File: config.mk
export PLATFORM = ihp-sg13g2
export DESIGN_NAME = reset_sequencer
export DESIGN_NICKNAME = d
export VERILOG_FILES = /design/src/rtl/reset_seq_pkg.sv /design/src/rtl/req_debounce.sv /design/src/rtl/reset_sequencer.sv
export SDC_FILE = /design/constraint.sdc
export NUM_CORES = 1
export LEC_CHECK = 0
export BUFFER_PORTS_ARGS = -buffer_cell sg13g2_buf_1
export CAP_MARGIN = 10
export CORE_ASPECT_RATIO = 0.7
export CORE_MARGIN = 24
export CORE_UTILIZATION = 53
export DETAILED_ROUTE_END_ITERATION = 10
export GPL_ROUTABILITY_DRIVEN = 0
export PLACE_DENSITY = 0.8
export SETUP_SLACK_MARGIN = 0.5
export SYNTH_ARGS = -nofsm -noshare
export SYNTH_HDL_FRONTEND = slang
export SYNTH_SLANG_ARGS = --single-unit
File: constraint.sdc
create_clock -name clock -period 3.1 [get_ports clock]
set_input_delay 0.62 -clock clock [delete_from_list [all_inputs] [get_ports clock]]
set_output_delay 0.62 -clock clock [all_outputs]
set_load 0.01 [all_outputs]
File: src/rtl/reset_seq_pkg.sv
// Shared types and limits for the staged reset sequencer.
package reset_seq_pkg;

  typedef enum logic [1:0] {HOLD, STAGE, RUN} state_t;

  localparam int MAX_CH = 16;

  // Counter width for a count range of n values, never below one bit.
  function automatic int cnt_w(input int n);
    return (n > 1) ? $clog2(n) : 1;
  endfunction

endpackage

File: src/rtl/req_debounce.sv
// Two-flop synchroniser followed by a consecutive-high filter for the reset request.
module req_debounce import reset_seq_pkg::*; #(
  parameter int REQ_FILTER = 16
) (
  input  logic clock,
  input  logic reset,
  input  logic din,
  output logic dout
);

  localparam int FW = cnt_w(REQ_FILTER);

  if (REQ_FILTER < 1) begin : g_bad_filter
    $error("req_debounce: REQ_FILTER must be at least 1");
  end

  logic [1:0]    sync_pipe;
  logic [FW-1:0] cnt;

  // cnt saturates at REQ_FILTER-1; the next high sample then asserts dout.
  always_ff @(posedge clock) begin
    if (reset) begin
      sync_pipe <= '0;
      cnt       <= '0;
      dout      <= 1'b0;
    end else begin
      sync_pipe <= {sync_pipe[0], din};
      if (!sync_pipe[1]) begin
        cnt  <= '0;
        dout <= 1'b0;
      end else if (cnt == FW'(REQ_FILTER - 1)) begin
        dout <= 1'b1;
      end else begin
        cnt <= cnt + FW'(1);
      end
    end
  end

endmodule

File: src/rtl/reset_sequencer.sv
// Holds all reset channels for HOLD_CYCLES, then releases them one by one
// every STAGE_CYCLES clocks; a filtered external request restarts the sequence.
module reset_sequencer import reset_seq_pkg::*; #(
  parameter int NUM_CH       = 4,
  parameter int HOLD_CYCLES  = 25000000,
  parameter int STAGE_CYCLES = 1000,
  parameter int REQ_FILTER   = 16
) (
  input  logic              clock,
  input  logic              reset,
  input  logic              req,
  output logic [NUM_CH-1:0] rst_out,
  output logic              busy,
  output logic              done
);

  localparam int HW = cnt_w(HOLD_CYCLES);
  localparam int SW = cnt_w(STAGE_CYCLES);
  localparam int CW = cnt_w(NUM_CH);
  localparam logic [NUM_CH-1:0] CH_ONE = NUM_CH'(1);

  if (NUM_CH < 1 || NUM_CH > MAX_CH) begin : g_bad_ch
    $error("reset_sequencer: NUM_CH must be in 1..16");
  end
  if (HOLD_CYCLES < 1) begin : g_bad_hold
    $error("reset_sequencer: HOLD_CYCLES must be at least 1");
  end
  if (STAGE_CYCLES < 1) begin : g_bad_stage
    $error("reset_sequencer: STAGE_CYCLES must be at least 1");
  end

  state_t        state;
  logic [HW-1:0] hold_cnt;
  logic [SW-1:0] stage_cnt;
  logic [CW-1:0] ch_idx;
  logic [CW-1:0] ch_nxt;
  logic          req_f;

  req_debounce #(.REQ_FILTER(REQ_FILTER)) u_req_debounce (
    .clock (clock),
    .reset (reset),
    .din   (req),
    .dout  (req_f)
  );

  assign ch_nxt = ch_idx + CW'(1);

  // busy is kept as its own flop, set and cleared on the same edges that
  // change rst_out, so it never sees an intermediate OR of changing bits.
  always_ff @(posedge clock) begin
    if (reset || req_f) begin
      state     <= HOLD;
      rst_out   <= '1;
      busy      <= 1'b1;
      done      <= 1'b0;
      hold_cnt  <= '0;
      stage_cnt <= '0;
      ch_idx    <= '0;
    end else begin
      done <= 1'b0;
      case (state)
        HOLD: begin
          if (hold_cnt != HW'(HOLD_CYCLES - 1)) begin
            hold_cnt <= hold_cnt + HW'(1);
          end else begin
            hold_cnt   <= '0;
            stage_cnt  <= '0;
            ch_idx     <= '0;
            rst_out[0] <= 1'b0;
            if (NUM_CH == 1) begin
              done  <= 1'b1;
              busy  <= 1'b0;
              state <= RUN;
            end else begin
              state <= STAGE;
            end
          end
        end
        STAGE: begin
          if (stage_cnt != SW'(STAGE_CYCLES - 1)) begin
            stage_cnt <= stage_cnt + SW'(1);
          end else begin
            stage_cnt <= '0;
            ch_idx    <= ch_nxt;
            rst_out   <= rst_out & ~(CH_ONE << ch_nxt);
            if (ch_nxt == CW'(NUM_CH - 1)) begin
              done  <= 1'b1;
              busy  <= 1'b0;
              state <= RUN;
            end
          end
        end
        RUN: ;
        default: begin
          state   <= HOLD;
          rst_out <= '1;
          busy    <= 1'b1;
        end
      endcase
    end
  end

endmodule

==> results.json, run 1 <==
{
  "final-hold-violation-count": 0,
  "tns_ns": 0,
  "seq_area_um2": 2550,
  "rsz0062_at_grt": "no",
  "firstDrtPassIters": 4,
  "synth_cells": 308,
  "synth_xor_area_share_pct": 5.44,
  "hold_path_class": "flop to flop",
  "drc": 0,
  "arrival_ns": 1.93,
  "core_area_um2": 8820,
  "yosysUniqueCellTypes": 31,
  "synth_area_leaders": "dfrbpq_1 50%, nor2_1 4.7%, a21oi_1 4.5%",
  "grt_max_degree": 9,
  "synth_seq_cells": 52,
  "io_pins": 9,
  "drt_iter0_drc": 123,
  "drv_cap": 0,
  "cp.required_ns": 3.22,
  "relSlewSlack_pct": 80.7,
  "syn_avg_cell_area_um2": 16.5,
  "synth_mux_area_share_pct": 3.22,
  "path_buf_inv": 1,
  "postCtsSetupRepairBufs": 0,
  "cts_tree": "done",
  "irDropWorstVdd_v": 0.00391,
  "max_freq_ghz": 0.554,
  "stdcell_count": 380,
  "yosys.area_share.simple_pct": 30.3,
  "cpMostUsedCell": "nand4_1",
  "drive_above_1_share_pct": 3.68,
  "port_buffers": 8,
  "finish.net_count": 381,
  "antenna_left": 0,
  "antenna_found_initial": 0,
  "cts_resized": 0,
  "cp_slowest_cell": "nand4_1",
  "final_max_slew_viol_count": 0,
  "clockBufferDepth": 2,
  "area_growth_pct": 11.2,
  "cts_hold_buffers": 0,
  "multi_input_area_um2": 2340,
  "synth_comb_area_leader": "simple AND/OR/NAND/NOR gates",
  "cp-end-kind": "flop",
  "n_tap_cell": 0,
  "seq_area_frac_synth_pct": 50.3,
  "clk_latency_ns": 0.23,
  "cts.root.buffer_cell": "buf_4",
  "routed_wl_um": 7780,
  "dieWidth_um": 165,
  "slowest_delay_ns": 0.37,
  "dp_hpwl_um": 5860,
  "drv_fanout": 0,
  "critPathKind": "flop to flop",
  "ys.warnings.count": 1,
  "status": "finished, final reports clean",
  "globalRouteOverflowTotal": 0,
  "fin_worst_skew_ns": 0.00459,
  "wl_per_cell_um": 20.5,
  "grt_usage_pct": 5.04,
  "grt_pass1_vias": 2238,
  "syn-cell-area_um2": 5070,
  "dp_cells": 367,
  "fin_crit_ns": 1.80,
  "synth_compound_area_share_pct": 7.16,
  "row_count": 20,
  "finalSetupViolCount": 0,
  "start_kind": "flop",
  "antenna-diode-count": 0,
  "p_leak_nw": 215,
  "crit_chain": "nand4_1, nor4_2, nand4_1, buf_1, and3_1, mux2_1",
  "initial_core_util_pct": 57.5,
  "cpLargestDelayFamily": "simple AND/OR/NAND/NOR gates",
  "cp_max_fo": 8,
  "synth_top_area_cell": "dfrbpq_1",
  "die-area_um2": 21400,
  "vias_per_cell": 5.93,
  "h-tree-depth": 3,
  "clk_transition_reported_paths_ns": 0.05,
  "numCtsBuffers": 9,
  "cts_sinks": 52,
  "fp.dieH_um": 130,
  "fillers": 457,
  "yosys.area.top_type_share_pct": 50.3,
  "via_count": 2254,
  "finalCritPeriodShare_pct": 58.2,
  "power_density_nw_per_um2": 210,
  "worst_pin_slew_ns": 0.484,
  "grt_pass1_wl_um": 12800
}
==> stage by stage <==
| step | power, mW | worst slack (ns) | hold WS, ns | area, um^2 | util (%) |
|---|---|---|---|---|---|
| 6_report | 1.18 | 1.30 | 0.265 | 5640 | 64.0 |
| 5_1_grt | 1.22 | 1.16 | 0.288 | 5640 | 64.0 |
| 4_1_cts | 1.19 | 1.34 | 0.267 | 5640 | 64.0 |
| 3_5_place_dp | 0.939 | 1.35 | 0.252 | 5490 | 62.2 |
| 3_3_place_gp | 0.938 | 1.48 | 0.250 | 5490 | 62.2 |
| 2_1_floorplan | 0.933 | 1.71 | 0.243 | 5440 | - |
==> per-layer routing <==
| layer | vias up | track usage, % | wire [um] |
|---|---|---|---|
| Metal4 | 0 | 0 | 118 |
| Metal1 | 1210 | - | - |
| Metal3 | 29 | 9.46 | 3900 |
| Metal2 | 1015 | 10.8 | 3770 |
| Metal5 | - | 0 | 0 |
==> cell type report <==
cell class / count / area share [%]
timing repair buffer: 22 / 2.83
clock buffer: 9 / 2.32
inverter: 12 / 1.16
tie: 52 / 6.69
sequential: 52 / 45.2
multi-input combinational: 229 / 41.4
clock inverter: 4 / 0.386
==> flip-flops by register name, summed over array words and instances (netlist names) <==
signal	flops
u_req_debounce.sync_pipe	2
u_req_debounce.cnt	4
busy	1
state	2
stage_cnt	10
u_req_debounce.dout	1
rst_out	4
hold_cnt	25
done	1
ch_idx	2
==> layout by cell type (no fill, tap or decap), drive strengths merged, types with 4 or more instances in the layout <==
master  netlist  layout
a21oi        25      25
and2          4       4
and3          9       9
and4          4       4
buf          14      31
dfrbpq       52      52
inv          12      16
mux2          9       9
nand2        26      26
nand2b        8       8
nand3        17      17
nand4        16      16
nor2         33      33
nor2b         8       8
nor3         19      19
nor4         10      10
o21ai         7       7
or2           5       5
tiehi         1      52
xnor2        11      11
xor2          8       8
==> power breakdown <==
| part | internal, mW | switching (mW) |
|---|---|---|
| logic | 0.00598 | 0.0193 |
| registers | 0.900 | 0.00239 |
| clock network | 0.111 | 0.144 |
==> cells in the mapped netlist, drive strengths merged <==
master,n
and3,9
dfrbpq,52
xor2,8
o21ai,7
nand4,16
nand2,26
nor3,19
a21o,2
nor2,33
nand2b,8
a221oi,1
nor2b,8
or3,2
a21oi,25
inv,12
nand3,17
mux2,9
or4,2
or2,5
buf,14
nor4,10
tiehi,1
and4,4
a22oi,3
xnor2,11
and2,4
==> cell families (layout without fill, tap and decap cells) <==
family / after synthesis / after routing
compound gates: 38 / 38
xor+xnor: 19 / 19
buf+inv: 26 / 47
flops: 52 / 52
mux: 9 / 9
other cells: 1 / 52
simple gates: 163 / 163
==> path summary, 6_finish.rpt <==
kind                                                        startpoint                                      to  slack, ns  cells past startpoint
worst max-delay path                          hold_cnt[2]$_SDFFE_PP0P_               stage_cnt[4]$_SDFFE_PP0P_       1.30                      6
worst min-delay path            u_req_debounce.sync_pipe[0]$_SDFF_PP0_  u_req_debounce.sync_pipe[1]$_SDFF_PP0_       0.27                      1
worst max register to register                hold_cnt[2]$_SDFFE_PP0P_               stage_cnt[4]$_SDFFE_PP0P_       1.30                      6
worst min register to register  u_req_debounce.sync_pipe[0]$_SDFF_PP0_  u_req_debounce.sync_pipe[1]$_SDFF_PP0_       0.27                      1
(Power assumes the default switching activity.)
==> run 2, diff against run 1 <==
Settings changed: ABC_AREA set to 1, PLACE_DENSITY 0.8 to 0.84.
Clock period 3.1 ns to 1.6 ns, I/O delays scaled along.
==> run 2 against run 1 <==
First-iteration DRC count up 21%. Sequential share of layout area down 2.2 points. Die area down 6.6%. Synthesized area down 9.7%. Critical path depth up 8. Clock power up 92%. Hold slack worse by 0.037 ns.
==> results.json, run 2 <==
{
  "fin_worst_skew_ns": 0.00736,
  "layout_common_cells": "66 x buf_1, 52 x tiehi, 41 x dfrbpq_1",
  "rsz0062_at_grt": "yes",
  "cts_hold_buffers": 0,
  "tns_ns": 0,
  "metal2_length_um": 4560,
  "initial_core_util_pct": 57.5,
  "clk_transition_reported_paths_ns": 0.05,
  "cpLargestDelayFamily": "buffers and inverters",
  "cts_sinks": 52,
  "synth_cells": 299,
  "wl_per_cell_um": 19.4,
  "die-area_um2": 20000,
  "place_area_um2": 5050,
  "globalRouteOverflowTotal": 0,
  "grt_usage_pct": 5.76,
  "grt_pass1_vias": 2262,
  "critPathKind": "flop to flop",
  "finalCritPeriodShare_pct": 87.4,
  "ys.flop_type": "dfrbpq_1",
  "regMostFlops": "hold_cnt",
  "drive_above_1_share_pct": 22.7,
  "syn-cell-area_um2": 4580,
  "area_growth_pct": 30.6,
  "irDropWorstVdd_v": 0.00353,
  "dp_slack_ns": 0.161,
  "vias_per_cell": 5.41,
  "via_count": 2386,
  "row_count": 19,
  "firstDrtPassIters": 4,
  "status": "finished, final reports clean",
  "yosysUniqueCellTypes": 24,
  "drc": 0,
  "io_pins": 9,
  "cp-end-kind": "flop",
  "numCtsBuffers": 9,
  "syn_avg_cell_area_um2": 15.3,
  "final_common_cell": "buf_1",
  "crit_chain": "nand2_2, nor2b_2, nand3_1, buf_2, nor3_2, buf_1, buf_1, buf_1, buf_1, buf_1, buf_2, nor2_2, o21ai_1, a21oi_1",
  "seq_area_frac_synth_pct": 55.7,
  "fp.dieH_um": 126,
  "slowest_delay_ns": 0.20,
  "dieWidth_um": 159,
  "synth_area_leaders": "dfrbpq_1 56%, nor2_1 7.8%, nor3_1 6.1%",
  "finish.net_count": 442,
  "clockBufferDepth": 2,
  "finalSetupViolCount": 0,
  "setup_slack_ns": 0.201,
  "cp_slowest_cell": "dfrbpq_2",
  "yosysMostFrequentCell": "dfrbpq_1",
  "clk_latency_ns": 0.24,
  "yosys.area.top_type_share_pct": 55.7,
  "cpMostUsedCell": "buf_1",
  "worst_pin_slew_ns": 0.235,
  "arrival_ns": 1.51,
  "wl_metal3_um": 3370,
  "dr_wl_metal4_um": 640,
  "cts.root.buffer_cell": "buf_4",
  "synth_commonest_cells": "52 x dfrbpq_1, 49 x nor2_1, 43 x inv_1, 34 x nand2_1, 31 x nor3_1",
  "fin_crit_ns": 1.40,
  "p_leak_nw": 159,
  "hold_path_class": "primary input to flop",
  "largest_reg_flops": 25,
  "cp_max_fo": 4,
  "n_tap_cell": 0,
  "final_cell_area_um2": 5970,
  "drv_fanout": 0,
  "antenna-diode-count": 0,
  "grt_pass1_wl_um": 13300,
  "power_mw": 2.40,
  "path_buf_inv": 7,
  "h-tree-depth": 3,
  "drt_iter0_drc": 149,
  "synth_seq_cells": 52,
  "antenna_found_initial": 0,
  "relSlewSlack_pct": 90.6,
  "synth_top_area_cell": "dfrbpq_1",
  "power_density_nw_per_um2": 402,
  "routed_wl_um": 8570,
  "max_freq_ghz": 0.715,
  "cts_tree": "done",
  "dp_hpwl_um": 5370,
  "port_buffers": 8,
  "core_area_um2": 7960,
  "drv_cap": 0,
  "final-hold-violation-count": 0,
  "final_max_slew_viol_count": 0,
  "start_kind": "flop",
  "antenna_left": 0,
  "reg_top3": "hold_cnt x25, stage_cnt x10",
  "fillers": 332,
  "ys.warnings.count": 1,
  "cp.required_ns": 1.71,
  "grt_max_degree": 9
}
==> run 2: final timing paths <==
path	slack (ns)	to	from	cells past startpoint
hold / removal	0.23	u_req_debounce.sync_pipe[0]$_SDFF_PP0_	req	2
hold reg to reg	0.27	u_req_debounce.sync_pipe[1]$_SDFF_PP0_	u_req_debounce.sync_pipe[0]$_SDFF_PP0_	1
setup / recovery	0.20	hold_cnt[14]$_SDFFE_PP0P_	hold_cnt[1]$_SDFFE_PP0P_	14
setup reg to reg	0.20	hold_cnt[14]$_SDFFE_PP0P_	hold_cnt[1]$_SDFFE_PP0P_	14
==> run 2: power by group <==
part / total (mW) / switching (mW) / internal, mW
combinational: 0.140 / 0.0904 / 0.0494
sequential: 1.77 / 0.00845 / 1.76
clock: 0.490 / 0.275 / 0.215
total: 2.40 / 0.374 / 2.03
==> run 2: worst register-to-register path, stage delays in order, from the launching register on <==
cell	delay, ns
dfrbpq_2	0.20
nand2_2	0.05
nor2b_2	0.06
nand3_1	0.11
buf_2	0.11
nor3_2	0.14
buf_1	0.12
buf_1	0.07
buf_1	0.07
buf_1	0.06
buf_1	0.06
buf_2	0.07
nor2_2	0.03
o21ai_1	0.04
a21oi_1	0.09
==> run 2: area by class of cell <==
cell class	instances	area (um^2)	area share, %
clock buffer	9	131	2.19
clock inverter	4	21.8	0.364
inverter	43	256	4.28
multi-input combinational	200	1960	32.9
sequential	52	2570	43.0
tie	52	377	6.32
timing repair buffer	81	659	11.0
==> run 2: per-stage QoR <==
stage	std cells	utilization, %	hold WS, ns
3_3_place_gp	365	63.4	0.249
5_1_grt	441	75.0	0.197
6_report	441	75.0	0.228
3_5_place_dp	365	63.4	0.252
4_1_cts	430	73.2	0.218
2_1_floorplan	350	-	0.243
==> run 2: cell families after synthesis <==
kind of cell | Yosys count | share of synthesized area, %
and+or+nand+nor | 160 | 29.8
DFF | 52 | 55.7
buffers and inverters | 46 | 5.75
AOI/OAI and AO/OA | 38 | 8.01
xor gates and xnor gates | 2 | 0.634
other | 1 | 0.159
==> run 2: routing by layer <==
layer | part of all wire, % | track usage, % | vias to the layer above
Metal5 | 0 | 0 | -
Metal4 | 7.5 | 0.295 | 0
Metal3 | 39 | 8.11 | 101
Metal2 | 53 | 15.6 | 1037
Metal1 | - | - | 1248
==> run 2: timing repair <==
item | CTS | global route
cloned | 0 | 0
pin swaps | 24 | 12
setup endpoints to repair | 38 | 42
gates resized for setup | 60 | 22
setup buffers | 52 | 11
==> run 3, diff against run 2 <==
Settings changed: CTS_BUF_LIST set to sg13g2_buf_16, SLEW_MARGIN set to 25.
==> run 3 against run 2 <==
Wire length increased by 25%. Critical path depth decreased by 2. Clock skew decreased by 0.0030 ns. Utilization increased by 5.6 points. Critical endpoint is now stage_cnt[2]$_SDFFE_PP0P_. Combinational power increased by 19%. Die area unchanged. Largest cell class unchanged. Maximum frequency decreased by 1.3%. Sequential power about the same.
==> results.json, run 3 (synthesized netlist as in run 2, its figures left out) <==
{
  "status": "finished, final reports clean",
  "final-hold-violation-count": 0,
  "arrival_ns": 1.46,
  "worst_pin_slew_ns": 0.250,
  "p_leak_nw": 150,
  "setup_slack_ns": 0.183,
  "crit_chain": "nand2_2, nor2b_2, nand3_1, buf_1, nor3_2, buf_1, buf_1, nand4_1, nand2_2, inv_4, o21ai_1, nor2_1",
  "wl_metal3_um": 4170,
  "dieWidth_um": 159,
  "max_freq_ghz": 0.706,
  "hold_ws_ns": 0.261,
  "tns_ns": 0,
  "r2r_cells": 12,
  "grt_usage_pct": 6.65,
  "relSlewSlack_pct": 90.0,
  "hold_path_class": "flop to flop",
  "row_count": 19,
  "cp_max_fo": 3,
  "utilization_pct": 80.6,
  "initial_core_util_pct": 57.5,
  "port_buffers": 8,
  "reg2reg_slack_ns": 0.18,
  "drc": 0,
  "dp_hpwl_um": 5370,
  "dr_wl_metal4_um": 1250,
  "antenna_found_initial": 0,
  "final_common_cell": "buf_1",
  "numCtsBuffers": 9,
  "min_from": "u_req_debounce.sync_pipe[0]$_SDFF_PP0_",
  "final_max_slew_viol_count": 0,
  "cts_tree": "done",
  "h-tree-depth": 3,
  "layout_common_cells": "70 x buf_1, 52 x tiehi, 40 x dfrbpq_1",
  "grt_pass1_vias": 2458,
  "antenna_left": 0,
  "finalSetupViolCount": 0,
  "stdcell_count": 447,
  "dp_slack_ns": 0.161,
  "drt_iter0_drc": 245,
  "die-area_um2": 20000,
  "critPathKind": "flop to flop",
  "area_growth_pct": 40.3,
  "grt_pass1_wl_um": 15300,
  "cp.required_ns": 1.64,
  "n_tap_cell": 0,
  "drv_fanout": 0,
  "via_count": 2692,
  "reg_top3": "hold_cnt x25, stage_cnt x10",
  "finish.net_count": 448,
  "largest_reg_flops": 25,
  "rr_startpoint": "hold_cnt[2]$_SDFFE_PP0P_",
  "power_density_nw_per_um2": 492,
  "finalCritPeriodShare_pct": 88.6,
  "clockBufferDepth": 2,
  "clk_transition_reported_paths_ns": 0.02,
  "antenna-diode-count": 0,
  "r2r_end": "stage_cnt[2]$_SDFFE_PP0P_",
  "cp-end-kind": "flop",
  "metal2_length_um": 5270,
  "worstHoldPathCells": 1,
  "globalRouteOverflowTotal": 0,
  "grt_max_degree": 9,
  "start_kind": "flop",
  "hold_end": "u_req_debounce.sync_pipe[1]$_SDFF_PP0_",
  "fin_crit_ns": 1.42,
  "drv_cap": 0,
  "irDropWorstVdd_v": 0.00379,
  "vias_per_cell": 6.02,
  "wl_per_cell_um": 24.0,
  "slowest_delay_ns": 0.19,
  "cp_slowest_cell": "dfrbpq_2",
  "cts.root.buffer_cell": "buf_16",
  "regMostFlops": "hold_cnt",
  "fp.dieH_um": 126,
  "fin_worst_skew_ns": 0.00433,
  "drive_above_1_share_pct": 24.8,
  "routed_wl_um": 10700,
  "cpMostUsedCell": "buf_1",
  "io_pins": 9,
  "rsz0062_at_grt": "yes",
  "firstDrtPassIters": 5,
  "dp_cells": 365,
  "clk_latency_ns": 0.16,
  "core_area_um2": 7960,
  "fillers": 271,
  "cts_sinks": 52
}
## run 3: cell types whose count changed in the layout (fill, tap and decap cells not counted), moves of 3 or more
| cell | delta |
|---|---|
| a21oi_1 | -3 |
| a21oi_2 | +3 |
| buf_1 | +4 |
| buf_16 | +9 |
| buf_4 | -9 |
| buf_8 | +3 |
| inv_2 | -4 |
| inv_4 | +3 |
| nor3_1 | -5 |
| nor3_2 | +5 |
## run 3: area by class of cell
cell class                 count  area (um^2)  share of cell area, %
multi-input combinational    200         2020                   31.4
timing repair buffer          87          749                   11.7
sequential                    52         2570                   40.0
tie                           52          377                   5.88
clock buffer                   9          408                   6.36
clock inverter                 4         21.8                  0.339
inverter                      43          278                   4.32
## run 3: what timing repair did
| action | 4_1_cts | 5_1_grt |
|---|---|---|
| setup endpoints to repair | 38 | 42 |
| hold buffers | 0 | 0 |
| pin swaps | 26 | 24 |
| gates resized for setup | 72 | 30 |
| endpoints found under the hold margin | 0 | 0 |
| setup buffers | 49 | 20 |
## run 3: routing by layer
layer | vias up | GRT usage (%) | part of all wire (%)
Metal5 | - | 0 | 0.21
Metal4 | 4 | 0.908 | 12
Metal3 | 199 | 9.40 | 39
Metal2 | 1231 | 17.5 | 49
Metal1 | 1258 | - | -
## run 3: how the worst max path moves through the flow
stage	from	endpoint	slack, ns	depth (start not counted)
floorplan	hold_cnt[2]$_SDFFE_PP0P_	hold_cnt[23]$_SDFFE_PP0P_	0.42	9
global placement	hold_cnt[15]$_SDFFE_PP0P_	stage_cnt[4]$_SDFFE_PP0P_	0.25	10
detailed placement	hold_cnt[2]$_SDFFE_PP0P_	stage_cnt[8]$_SDFFE_PP0P_	0.16	11
CTS	hold_cnt[4]$_SDFFE_PP0P_	hold_cnt[23]$_SDFFE_PP0P_	0.34	11
global route	hold_cnt[2]$_SDFFE_PP0P_	stage_cnt[2]$_SDFFE_PP0P_	0.06	13
finish	hold_cnt[2]$_SDFFE_PP0P_	stage_cnt[2]$_SDFFE_PP0P_	0.18	12
## run 3: critical path, delay by kind of cell, from the launching register on
family                 cells  cell delay (ns)
flip-flops                 1             0.19
AO/OA/AOI/OAI              1             0.07
AND/OR/NAND/NOR            7             0.69
buffers and inverters      4             0.33
## run 3: stage by stage
| step | total power, mW | instance area (um^2) |
|---|---|---|
| floorplan | 1.86 | 4950 |
| global placement | 1.88 | 5050 |
| detailed placement | 1.88 | 5050 |
| CTS | 3.14 | 6180 |
| global route | 3.23 | 6420 |
| finish | 3.16 | 6420 |
## run 3: power breakdown
| group | switching (mW) | internal, mW | total (mW) |
|---|---|---|---|
| combinational | 0.105 | 0.0610 | 0.166 |
| sequential | 0.0106 | 1.78 | 1.79 |
| clock | 0.384 | 0.825 | 1.21 |
| total | 0.499 | 2.66 | 3.16 |
